[config.mk]
export PLATFORM = asap7
export DESIGN_NAME = tmon_slave
export DESIGN_NICKNAME = d
export VERILOG_FILES = /design/src/rtl/defs.sv /design/src/rtl/tmon_slave.sv
export SDC_FILE = /design/constraint.sdc
export NUM_CORES = 1
export LEC_CHECK = 0
export ABC_AREA = 1
export BUFFER_PORTS_ARGS = -buffer_cell BUFx2_ASAP7_75t_R
export CAP_MARGIN = 15
export CORE_UTILIZATION = 30
export CORNER = WC
export DETAILED_ROUTE_END_ITERATION = 12
export GPL_TIMING_DRIVEN = 0
export PLACE_DENSITY_LB_ADDON = 0.2
export SETUP_SLACK_MARGIN = 20.0
export SLEW_MARGIN = 30
export SYNTH_ARGS = -nofsm -noshare
export SYNTH_HDL_FRONTEND = slang
export SYNTH_SLANG_ARGS = --single-unit
export TNS_END_PERCENT = 20
[constraint.sdc]
# times in ps, capacitances in fF
create_clock -name clk -period 450 [get_ports clk]
set_input_delay 90 -clock clk [delete_from_list [all_inputs] [get_ports clk]]
set_output_delay 90 -clock clk [all_outputs]
set_load 0.5 [all_outputs]
[src/rtl/defs.sv]
// Shared command encodings for the temperature-monitor slave.
package tmon_defs_pkg;
    typedef enum logic [2:0] {
        RESET         = 3'd0,
        NOOP          = 3'd1,
        SET_FRQ       = 3'd2,
        SET_HIGH_TEMP = 3'd3
    } TMON_OP;
endpackage

[src/rtl/tmon_slave.sv]
// Temperature monitor slave: periodic sampler with over-temperature alarm and a 2-state command port.
// Optional build macro TMON_HYST_EN lets the alarm self-clear below high_temp-HYST.
module tmon_slave
    import tmon_defs_pkg::*;
#(
    parameter logic [7:0] DEFAULT_FRQ  = 8'd10,
    parameter logic [7:0] DEFAULT_HIGH = 8'hFF,
    parameter logic [7:0] HYST         = 8'd2
) (
    input  logic       clk,
    input  logic       reset,
    input  TMON_OP     op,
    input  logic [7:0] opnd,
    input  logic       valid,
    output logic       ready,
    input  logic [7:0] temp_in,
    output logic [7:0] temp_out,
    output logic       sample_valid,
    output logic       alarm,
    output logic       op_ack,
    output logic       state_dbg
);

    // Handshake: a command transfers on a clock edge where valid && ready; upstream holds op/opnd until then.
    typedef enum logic {IDLE = 1'b0, EXEC = 1'b1} state_t;

    state_t     state, state_nxt;
    TMON_OP     op_q;
    logic [7:0] opnd_q;
    logic [7:0] frq;
    logic [7:0] high_temp;
    logic [7:0] cnt;
    logic       sample_hit;

    always_ff @(posedge clk or posedge reset) begin
        if (reset) state <= IDLE;
        else       state <= state_nxt;
    end

    always_comb begin
        state_nxt = state;
        case (state)
            IDLE:    if (valid) state_nxt = EXEC;
            EXEC:    state_nxt = IDLE;
            default: state_nxt = IDLE;
        endcase
    end

    assign ready      = (state == IDLE);
    assign state_dbg  = state;
    assign sample_hit = (frq != 8'd0) && (cnt == frq - 8'd1);

`ifdef TMON_HYST_EN
    logic [7:0] clr_thr;
    assign clr_thr = (high_temp >= HYST) ? (high_temp - HYST) : 8'd0;
`else
    logic unused_hyst;
    assign unused_hyst = ^HYST;
`endif

    always_ff @(posedge clk or posedge reset) begin
        if (reset) begin
            op_q   <= NOOP;
            opnd_q <= 8'd0;
        end else if (ready && valid) begin
            op_q   <= op;
            opnd_q <= opnd;
        end
    end

    // Command writes come after the sample updates so a coincident sample sees the old settings.
    always_ff @(posedge clk or posedge reset) begin
        if (reset) begin
            frq          <= DEFAULT_FRQ;
            high_temp    <= DEFAULT_HIGH;
            cnt          <= 8'd0;
            temp_out     <= 8'd0;
            sample_valid <= 1'b0;
            alarm        <= 1'b0;
            op_ack       <= 1'b0;
        end else begin
            op_ack       <= 1'b0;
            sample_valid <= sample_hit;
            if (frq != 8'd0) cnt <= sample_hit ? 8'd0 : cnt + 8'd1;
            if (sample_hit) begin
                temp_out <= temp_in;
                if (temp_in > high_temp) alarm <= 1'b1;
`ifdef TMON_HYST_EN
                else if (temp_in < clr_thr) alarm <= 1'b0;
`endif
            end
            if (state == EXEC) begin
                op_ack <= 1'b1;
                case (op_q)
                    RESET: begin
                        frq       <= DEFAULT_FRQ;
                        high_temp <= DEFAULT_HIGH;
                        cnt       <= 8'd0;
                        alarm     <= 1'b0;
                        temp_out  <= 8'd0;
                    end
                    SET_FRQ: begin
                        frq <= opnd_q;
                        cnt <= 8'd0;
                    end
                    SET_HIGH_TEMP: high_temp <= opnd_q;
                    default: ;
                endcase
            end
        end
    end

endmodule

==> results of run 1 <==
[cells in the mapped netlist, types with 2 or more instances]
cell         count
NOR2x2           8
BUFx12f          2
AND2x2          14
NAND2x1         16
NOR2x1          22
MAJx2            2
INVx2            5
XNOR2x2          2
AOI21x1         20
INVx1           40
OA21x2           3
DFFASRHQNx1     47
NAND2x2          7
BUFx3            3
AO21x1          17
OAI21x1         13
AND3x1          27
XOR2x2          13
NAND3x1         10
OR2x2            2
[cell families after synthesis]
family	Yosys count
xor gates and xnor gates	17
AOI/OAI and AO/OA	54
and+or+nand+nor	110
other	1
adders and majority gates	2
DFF	47
buffers and inverters	52
[flip-flops by register name (all words and copies together), names as in the netlist]
| signal | flops |
|---|---|
| cnt | 8 |
| frq | 8 |
| high_temp | 8 |
| opnd_q | 8 |
| temp_out | 8 |
| op_q | 3 |
| alarm | 1 |
| op_ack | 1 |
| sample_valid | 1 |
| state_dbg | 1 |
[layout by cell type (no fill, tap or decap), types with 2 or more instances in the layout]
cell         Yosys  layout
MAJx2            2       2
INVx2            5       3
NOR2x2           8       8
INVx1           40      39
XNOR2x2          2       2
OAI21x1         13      13
BUFx12f          2       2
AND2x2          14      13
XOR2x2          13      13
AOI21x1         20      20
DFFASRHQNx1     47      47
BUFx2            1      40
BUFx4            0       5
BUFx6f           1       3
OA21x2           3       3
AND2x4           1       2
NAND2x1         16      16
NOR2x1          22      22
TIEHIx1          1      47
AO21x1          17      17
OR2x2            2       2
INVx3            0       4
NAND3x1         10      10
NAND2x2          7       7
BUFx3            3       2
AND3x1          27      26
[critical path: cells and delay by family (launching register included)]
kind	cells	cell delay (ps)
and+or+nand+nor	3	84
buffers and inverters	2	79
AOI/OAI and AO/OA	2	75
xor gates and xnor gates	2	101
DFF	1	100
[stage by stage]
stage | instances | TNS [ps] | instance area (µm²) | util [%] | total power [mW]
after floorplan | 329 | -167 | 43.3 | - | 0.288
after global placement | 449 | -1652 | 48.3 | 35.6 | 0.312
after detailed placement | 451 | -844 | 48.8 | 36.0 | 0.314
after CTS | 465 | -357 | 50.1 | 37.0 | 0.377
after global routing | 465 | -566 | 50.4 | 37.2 | 0.391
final | 465 | -238 | 50.4 | 37.2 | 0.374
[per-layer routing]
metal	part of all wire [%]	wire [µm]
M7	0	0
M4	6.6	44
M6	0	0
M5	2.7	18
M3	47	312
M2	44	292
[worst max path at each step]
stage | startpoint | to | slack [ps] | cells past startpoint
after floorplan | frq[4] | temp_out[6] | -22 | 11
after global placement | reset | op_q[0] | -77 | 2
after detailed placement | frq[4] | temp_out[6] | -55 | 11
after CTS | frq[1] | cnt[7] | -22 | 9
after global routing | frq[1] | cnt[7] | -41 | 12
final | frq[1] | cnt[7] | -20 | 9
[power by group through the flow]
stage | registers [mW] | logic, mW | clock network (mW)
6_report | 0.127 | 0.189 | 0.0574
5_1_grt | 0.129 | 0.200 | 0.0615
4_1_cts | 0.128 | 0.190 | 0.0589
3_5_place_dp | 0.132 | 0.183 | 0
3_3_place_gp | 0.131 | 0.181 | 0
2_1_floorplan | 0.129 | 0.159 | 0
[layout make-up]
type / count / area (µm²) / share of cell area [%]
clock inverter: 2 / 0.190 / 0.376
timing repair buffer: 42 / 3.46 / 6.86
buffer: 7 / 1.04 / 2.05
tap: 86 / 2.51 / 4.98
sequential: 47 / 17.8 / 35.4
tie: 47 / 2.06 / 4.08
multi-input combinational: 183 / 20.5 / 40.8
inverter: 45 / 2.10 / 4.17
clock buffer: 6 / 0.685 / 1.36
[timing repair]
item	in CTS	in global routing
setup buffers	6	0
setup endpoints to repair	26	26
pin swaps	9	4
resized for setup	2	5
==> impl_metrics.tcl, run 1 <==
set metrics [dict create \
    hpwl_um 550 \
    dr_total_vias 2533 \
    switching_share_pct 38.3 \
    synth_ff_type "DFFASRHQNx1" \
    chipHeight_um 13.7 \
    maxSlewViolCount 0 \
    ioPinCount 35 \
    holdBufCountCts 0 \
    grt-ovfl-total 0 \
    ctsRootBufferMaster "BUFx4" \
    m3_usage_pct 8.87 \
    synth_area_leader_cell "DFFASRHQNx1" \
    rows 43 \
    clk_latency_ps 86 \
    drt_iter0_drc 18 \
    drive_above_1_share_pct 30.9 \
    seqPwrFrac_pct 34.1 \
    num-fill-cells 687 \
    pwr-share-comb_pct 50.6 \
    slew_headroom_pct 70.9 \
    synth_top_area_share_pct 43.2 \
    hold_class "in2async" \
    grt_pass1_vias 2466 \
    holdWs_ps 16.5 \
    reg2reg_depth 9 \
    cts.sinks 47 \
    htreeDepth 2 \
    wire_per_inst_um 1.44 \
    post-place-ws_ps -54.8 \
    numCtsBuffers 5 \
    use_m2_pct 10.7 \
    yosysSeqAreaShare_pct 43.2 \
    crit_top_cell "AOI21x1" \
    ctsLongestPathBuffers 2 \
    p_leak_nw 505 \
    gp_congestion 0.515 \
    drc 0 \
    period_share_pct 104 \
    cp_max_fo 7 \
    synth_adder_area_share_pct 0.636 \
    via_per_inst 5.45 \
    start_util_pct 30.5 \
    synth_comb_area_leader "simple AND/OR/NAND/NOR gates" \
    setup_ws_ps -19.7 \
    synth_compound_area_share_pct 14.0 \
    max_freq_mhz 2130 \
    use_m4_pct 1.69 \
    pwr-share-clk_pct 15.3 \
    nets 400 \
    wirelength_um 668 \
    busiest_layer "M2" \
    r2r-end "cnt[7]" \
    synthArstFlopShare_pct 100 \
    core_area_um2 135 \
    tightestPinTransition_ps 93.2 \
    placement.io_buffers 34 \
    critPathCaptureType "flop" \
    rsz0062_at_grt "true" \
    rrSetupSlack_ps -20 \
    skew_ps 6.57 \
    grt_first_pass_wirelength_um 1130 \
    min_period_ps 470 \
    firstDrtPassIters 2 \
    status "complete, but fails checks" \
    ys_ff_latch 47 \
    postSynthCellCount 283 \
    grt_max_degree 19 \
    vdd_ir_drop_max_mv 2.08 \
    ys_types 30 \
    crit_chain "BUFx12 > NAND2x2 > NOR2x1 > XOR2x1 > XOR2x2 > NOR3x2 > AOI21x1 > INVx2 > AOI21x1" \
    cp_data_arrival_time_ps 528 \
    postRouteAntennaNets 0 \
    antenna_cells 0 \
    violations "negative setup slack" \
    grt_use_total_pct 4.65 \
    path_clk_slew_ps 44 \
    drv_cap 0 \
    syn-cell-area_um2 41.3 \
    p_int_mw 0.230 \
    tritoncts "done" \
    yosys.area_share.simple_pct 28.0 \
    ys_warn_count 1 \
    crit_path_max_incr_delay_ps 100 \
    synth_xor_area_share_pct 6.68 \
    finalHoldViolations 0 \
    syn_to_final_growth_pct 22.1 \
    setup_viol 16 \
    synthTopCellsByArea "DFFASRHQNx1 (43%), AND3x1 (5.7%), AOI21x1 (5.7%)" \
    die_w_um 13.7 \
    worst_path_max_delay_cell "DFFASRHQNx1" \
    powerDensity_mw_per_mm2 7420 \
    r2r_start "frq[1]" \
    timing.critical_path.required_ps 508 \
    startpoint_type "flop" \
    die_area_um2 188 \
    worst-setup-path-type "reg2reg" \
    avgSynthCellArea_um2 0.146 \
    switchingPower_mw 0.143 \
]
Power figures use the tool's default switching activity.
==> inputs of run 2 (changes only) <==
Settings changed: BUFFER_PORTS_ARGS -buffer_cell BUFx2_ASAP7_75t_R to default, DONT_BUFFER_PORTS from default to 1.
==> impl_metrics.tcl, run 2 (synthesis gave the netlist of run 1 again) <==
set metrics [dict create \
    status "complete, but fails checks" \
    violations "negative setup slack" \
    setup_viol 24 \
    firstDrtPassIters 2 \
    die_area_um2 188 \
    chipHeight_um 13.7 \
    post-place-ws_ps -58.3 \
    cp_data_arrival_time_ps 525 \
    vdd_ir_drop_max_mv 1.81 \
    grt-ovfl-total 0 \
    htreeDepth 2 \
    crit_path_max_incr_delay_ps 99 \
    worst_path_max_delay_cell "DFFASRHQNx1" \
    hold-path-endpoint "temp_out[7]" \
    period_share_pct 104 \
    wirelength_um 676 \
    numCtsBuffers 5 \
    nets 374 \
    gp_congestion 0.522 \
    placement.io_buffers 0 \
    critPathLaunch "frq[1]" \
    powerDensity_mw_per_mm2 7390 \
    cp_max_fo 7 \
    num-fill-cells 672 \
    reg2reg_depth 9 \
    tns_ps -314 \
    die_w_um 13.7 \
    startpoint_type "flop" \
    fin_util_pct 35.5 \
    finalHoldViolations 0 \
    postRouteAntennaNets 0 \
    hold_class "in2reg" \
    dr_total_vias 2389 \
    final_cell_mix "DFFASRHQNx1 (47), TIEHIx1 (47), INVx1 (39)" \
    critPathCaptureType "flop" \
    final_area_um2 48.1 \
    cts.sinks 47 \
    rsz0062_at_grt "true" \
    route.m3.wl_um 303 \
    syn_to_final_growth_pct 16.5 \
    hpwl_um 553 \
    crit_chain "BUFx12 > NAND2x2 > NOR2x1 > XOR2x1 > XOR2x2 > NOR3x2 > AOI21x1 > INVx2 > AOI21x1" \
    final_cells 438 \
    critPathTopFamily "XOR/XNOR gates" \
    drive_above_1_share_pct 25.6 \
    start_util_pct 30.5 \
    antenna_cells 0 \
    slew_headroom_pct 71.2 \
    crit_buf_inv 2 \
    grt_use_total_pct 4.87 \
    path_clk_slew_ps 40 \
    wl_m2_um 299 \
    r2r_start "frq[1]" \
    grt_max_degree 19 \
    place_inst 417 \
    via_per_inst 5.45 \
    max_freq_mhz 2130 \
    crit_top_cell "AOI21x1" \
    worstHoldStart "temp_in[7]" \
    ctsLongestPathBuffers 2 \
    ctsRootBufferMaster "BUFx4" \
    r2r-end "cnt[7]" \
    drv_cap 0 \
    min_period_ps 469 \
    setup_ws_ps -18.8 \
    timing.critical_path.required_ps 506 \
    core_area_um2 135 \
    rows 43 \
    dpl_cell_area_um2 46.3 \
    clk_latency_ps 85 \
    drt_iter0_drc 56 \
    maxSlewViolCount 0 \
    skew_ps 5.42 \
    wl_m4_um 46 \
    tightestPinTransition_ps 92.1 \
    grt_pass1_vias 2367 \
    hold_depth 2 \
    ioPinCount 35 \
    wire_per_inst_um 1.54 \
    grt_first_pass_wirelength_um 1160 \
    tritoncts "done" \
    rrSetupSlack_ps -19 \
    p_leak_nw 465 \
    drc 0 \
    worst-setup-path-type "reg2reg" \
]
## run 2: timing repair
action | 4_1_cts | 5_1_grt
hold buffers | 4 | 2
resized for setup | 2 | 0
endpoints found under the setup margin | 26 | 26
setup buffers | 8 | 0
pin swaps | 9 | 2
endpoints found under the hold margin | 19 | 2
## run 2: worst max-delay path by stage
stage / to / slack, ps / cells after the start
after global routing: cnt[7] / -44 / 12
final: cnt[7] / -19 / 9
after floorplan: temp_out[6] / -22 / 11
after CTS: cnt[7] / -24 / 9
after global placement: temp_out[6] / -55 / 11
after detailed placement: temp_out[6] / -58 / 11
## run 2: through the flow
stage | hold WS, ps | total power, mW
6_report | 4.95 | 0.355
5_1_grt | 0.385 | 0.374
4_1_cts | 0.116 | 0.360
3_5_place_dp | 87.8 | 0.303
3_3_place_gp | 87.9 | 0.301
2_1_floorplan | 81.6 | 0.288
## run 2: worst reg2reg max path: cells and delay by family, from the launching register on
| kind | cells | stage delay, ps |
|---|---|---|
| buffers and inverters | 2 | 79 |
| flip-flops | 1 | 99 |
| AND/OR/NAND/NOR | 3 | 85 |
| XOR/XNOR | 2 | 102 |
| AO/OA/AOI/OAI | 2 | 76 |
## run 2: layer usage
metal  part of all wire, %  track usage (%)  up-vias
M1                       -                -      978
M2                      44             11.2     1326
M7                       0                0        -
M5                     4.0             1.82        0
M6                       0                0        0
M3                      45             8.74       66
M4                     6.8             2.33       19
## run 2: report_power, final
group | switching (mW) | total, mW | internal [mW]
Clock | 0.0315 | 0.0489 | 0.0175
Sequential | 0.0158 | 0.127 | 0.111
Combinational | 0.0906 | 0.179 | 0.0882
## run 2: layout make-up
cell class | count | area, µm² | area share (%)
Buffer | 7 | 0.977 | 2.03
Clock buffer | 5 | 0.510 | 1.06
Clock inverter | 2 | 0.160 | 0.334
Inverter | 45 | 2.07 | 4.31
Multi-Input combinational cell | 183 | 20.4 | 42.4
Sequential cell | 47 | 17.8 | 37.1
Tap cell | 86 | 2.51 | 5.22
Tie cell | 47 | 2.06 | 4.28
Timing Repair Buffer | 16 | 1.60 | 3.34
==> inputs of run 3 (changes only) <==
Settings changed: CTS_CLUSTER_DIAMETER from default to 25.
Clock period 450 ps to 480 ps, I/O delays scaled along.
==> impl_metrics.tcl, run 3 (synthesis gave the netlist of run 1 again) <==
set metrics [dict create \
    status "finished clean" \
    gp_congestion 0.517 \
    slew_headroom_pct 71.0 \
    drt_iter0_drc 39 \
    antenna_cells 0 \
    max_freq_mhz 2130 \
    grt_pass1_vias 2368 \
    reg2reg_depth 13 \
    grt_use_total_pct 4.81 \
    skew_ps 6.19 \
    numCtsBuffers 5 \
    crit_chain "BUFx12 > NAND2x2 > NOR2x2 > NAND2x2 > INVx2 > NOR2x1 > NAND2x1 > NAND2x2 > NOR2x2 > NAND2x2 > BUFx12f > OAI21x1 > NOR2x2" \
    grt-ovfl-total 0 \
    ioPinCount 35 \
    ctsLongestPathBuffers 2 \
    setup_viol 0 \
    tritoncts "done" \
    final_cells 434 \
    cp_max_fo 10 \
    vdd_ir_drop_max_mv 1.86 \
    period_share_pct 97.9 \
    core_area_um2 135 \
    place_inst 417 \
    grt_first_pass_wirelength_um 1170 \
    powerDensity_mw_per_mm2 7130 \
    hold_class "in2reg" \
    holdWs_ps 8.14 \
    cp_data_arrival_time_ps 529 \
    final_cell_mix "DFFASRHQNx1 (47), TIEHIx1 (47), INVx1 (39)" \
    postRouteAntennaNets 0 \
    grt_max_degree 19 \
    cts.sinks 47 \
    firstDrtPassIters 2 \
    die_area_um2 188 \
    hold_depth 1 \
    wirelength_um 679 \
    route.m3.wl_um 316 \
    drive_above_1_share_pct 24.7 \
    timing.critical_path.required_ps 539 \
    dpl_cell_area_um2 46.3 \
    clk_latency_ps 86 \
    drv_cap 0 \
    maxSlewViolCount 0 \
    htreeDepth 2 \
    worst-setup-path-type "reg2reg" \
    wl_m2_um 292 \
    tns_ps 0 \
    p_leak_nw 470 \
    rows 43 \
    num-fill-cells 683 \
    min_period_ps 470 \
    path_clk_slew_ps 43 \
    start_util_pct 30.5 \
    final_area_um2 48.2 \
    nets 369 \
    crit_top_cell "NAND2x2" \
    via_per_inst 5.52 \
    chipHeight_um 13.7 \
    critPathCaptureType "flop" \
    die_w_um 13.7 \
    wire_per_inst_um 1.56 \
    drc 0 \
    rsz0062_at_grt "true" \
    ctsRootBufferMaster "BUFx4" \
    finalHoldViolations 0 \
    wl_m4_um 44 \
    startpoint_type "flop" \
    placement.io_buffers 0 \
    dr_total_vias 2397 \
    worst_path_max_delay_cell "DFFASRHQNx1" \
    syn_to_final_growth_pct 16.7 \
    hpwl_um 561 \
    crit_path_max_incr_delay_ps 100 \
    tightestPinTransition_ps 92.7 \
]
-- run 3: final timing paths --
kind	from	endpoint	slack, ps
setup / recovery	frq[1]	temp_out[5]	10
hold / removal	op[2]	op_q[2]	8
setup reg to reg	frq[1]	temp_out[5]	10
hold reg to reg	alarm	alarm	85
max in group asynchronous	reset	op_q[0]	305
min in group asynchronous	reset	cnt[6]	21
-- run 3: cell type report --
type / count / area (µm²) / area share [%]
flip-flops and latches: 47 / 17.8 / 37.0
clock buffers: 6 / 0.714 / 1.48
inverters: 45 / 2.07 / 4.30
clock inverters: 2 / 0.233 / 0.484
multi-input cells: 183 / 20.5 / 42.7
well taps: 86 / 2.51 / 5.21
tie cells: 47 / 2.06 / 4.27
plain buffers: 7 / 0.977 / 2.03
repair buffers: 11 / 1.24 / 2.57
-- run 3: per-layer routing --
layer  share of wire (%)  track usage (%)  vias up
M7                     0                0        -
M6                     0                0        0
M4                   6.5             1.85       19
M2                    43             11.1     1335
M1                     -                -      969
M5                   3.7             1.87        0
M3                    47             8.85       74
-- run 3: stage by stage --
step	utilization (%)	setup WS [ps]	power, mW
after floorplan	-	7.61	0.270
after global placement	33.8	-27.5	0.282
after detailed placement	34.2	-27.0	0.284
after CTS	35.4	7.28	0.348
after global routing	35.6	-9.58	0.360
final	35.6	10.0	0.343
-- run 3: power breakdown --
part	switching [mW]	leakage, nW	internal (mW)	total [mW]
sequential	0.0150	109	0.104	0.119
combinational	0.0845	345	0.0824	0.167
clock	0.0325	16.7	0.0242	0.0567
-- run 3: critical path: cells and delay by family (launching register included) --
family | cells | cell delay (ps)
and+or+nand+nor | 9 | 215
AOI/OAI and AO/OA | 1 | 22
buffers and inverters | 3 | 102
DFF | 1 | 100
-- run 3: timing repair --
| action | in CTS | in global routing |
|---|---|---|
| hold buffers | 1 | 0 |
| setup buffers | 8 | 0 |
| resized for setup | 2 | 2 |
| endpoints found under the setup margin | 25 | 25 |
| endpoints found under the hold margin | 16 | 0 |
| pin swaps | 4 | 6 |
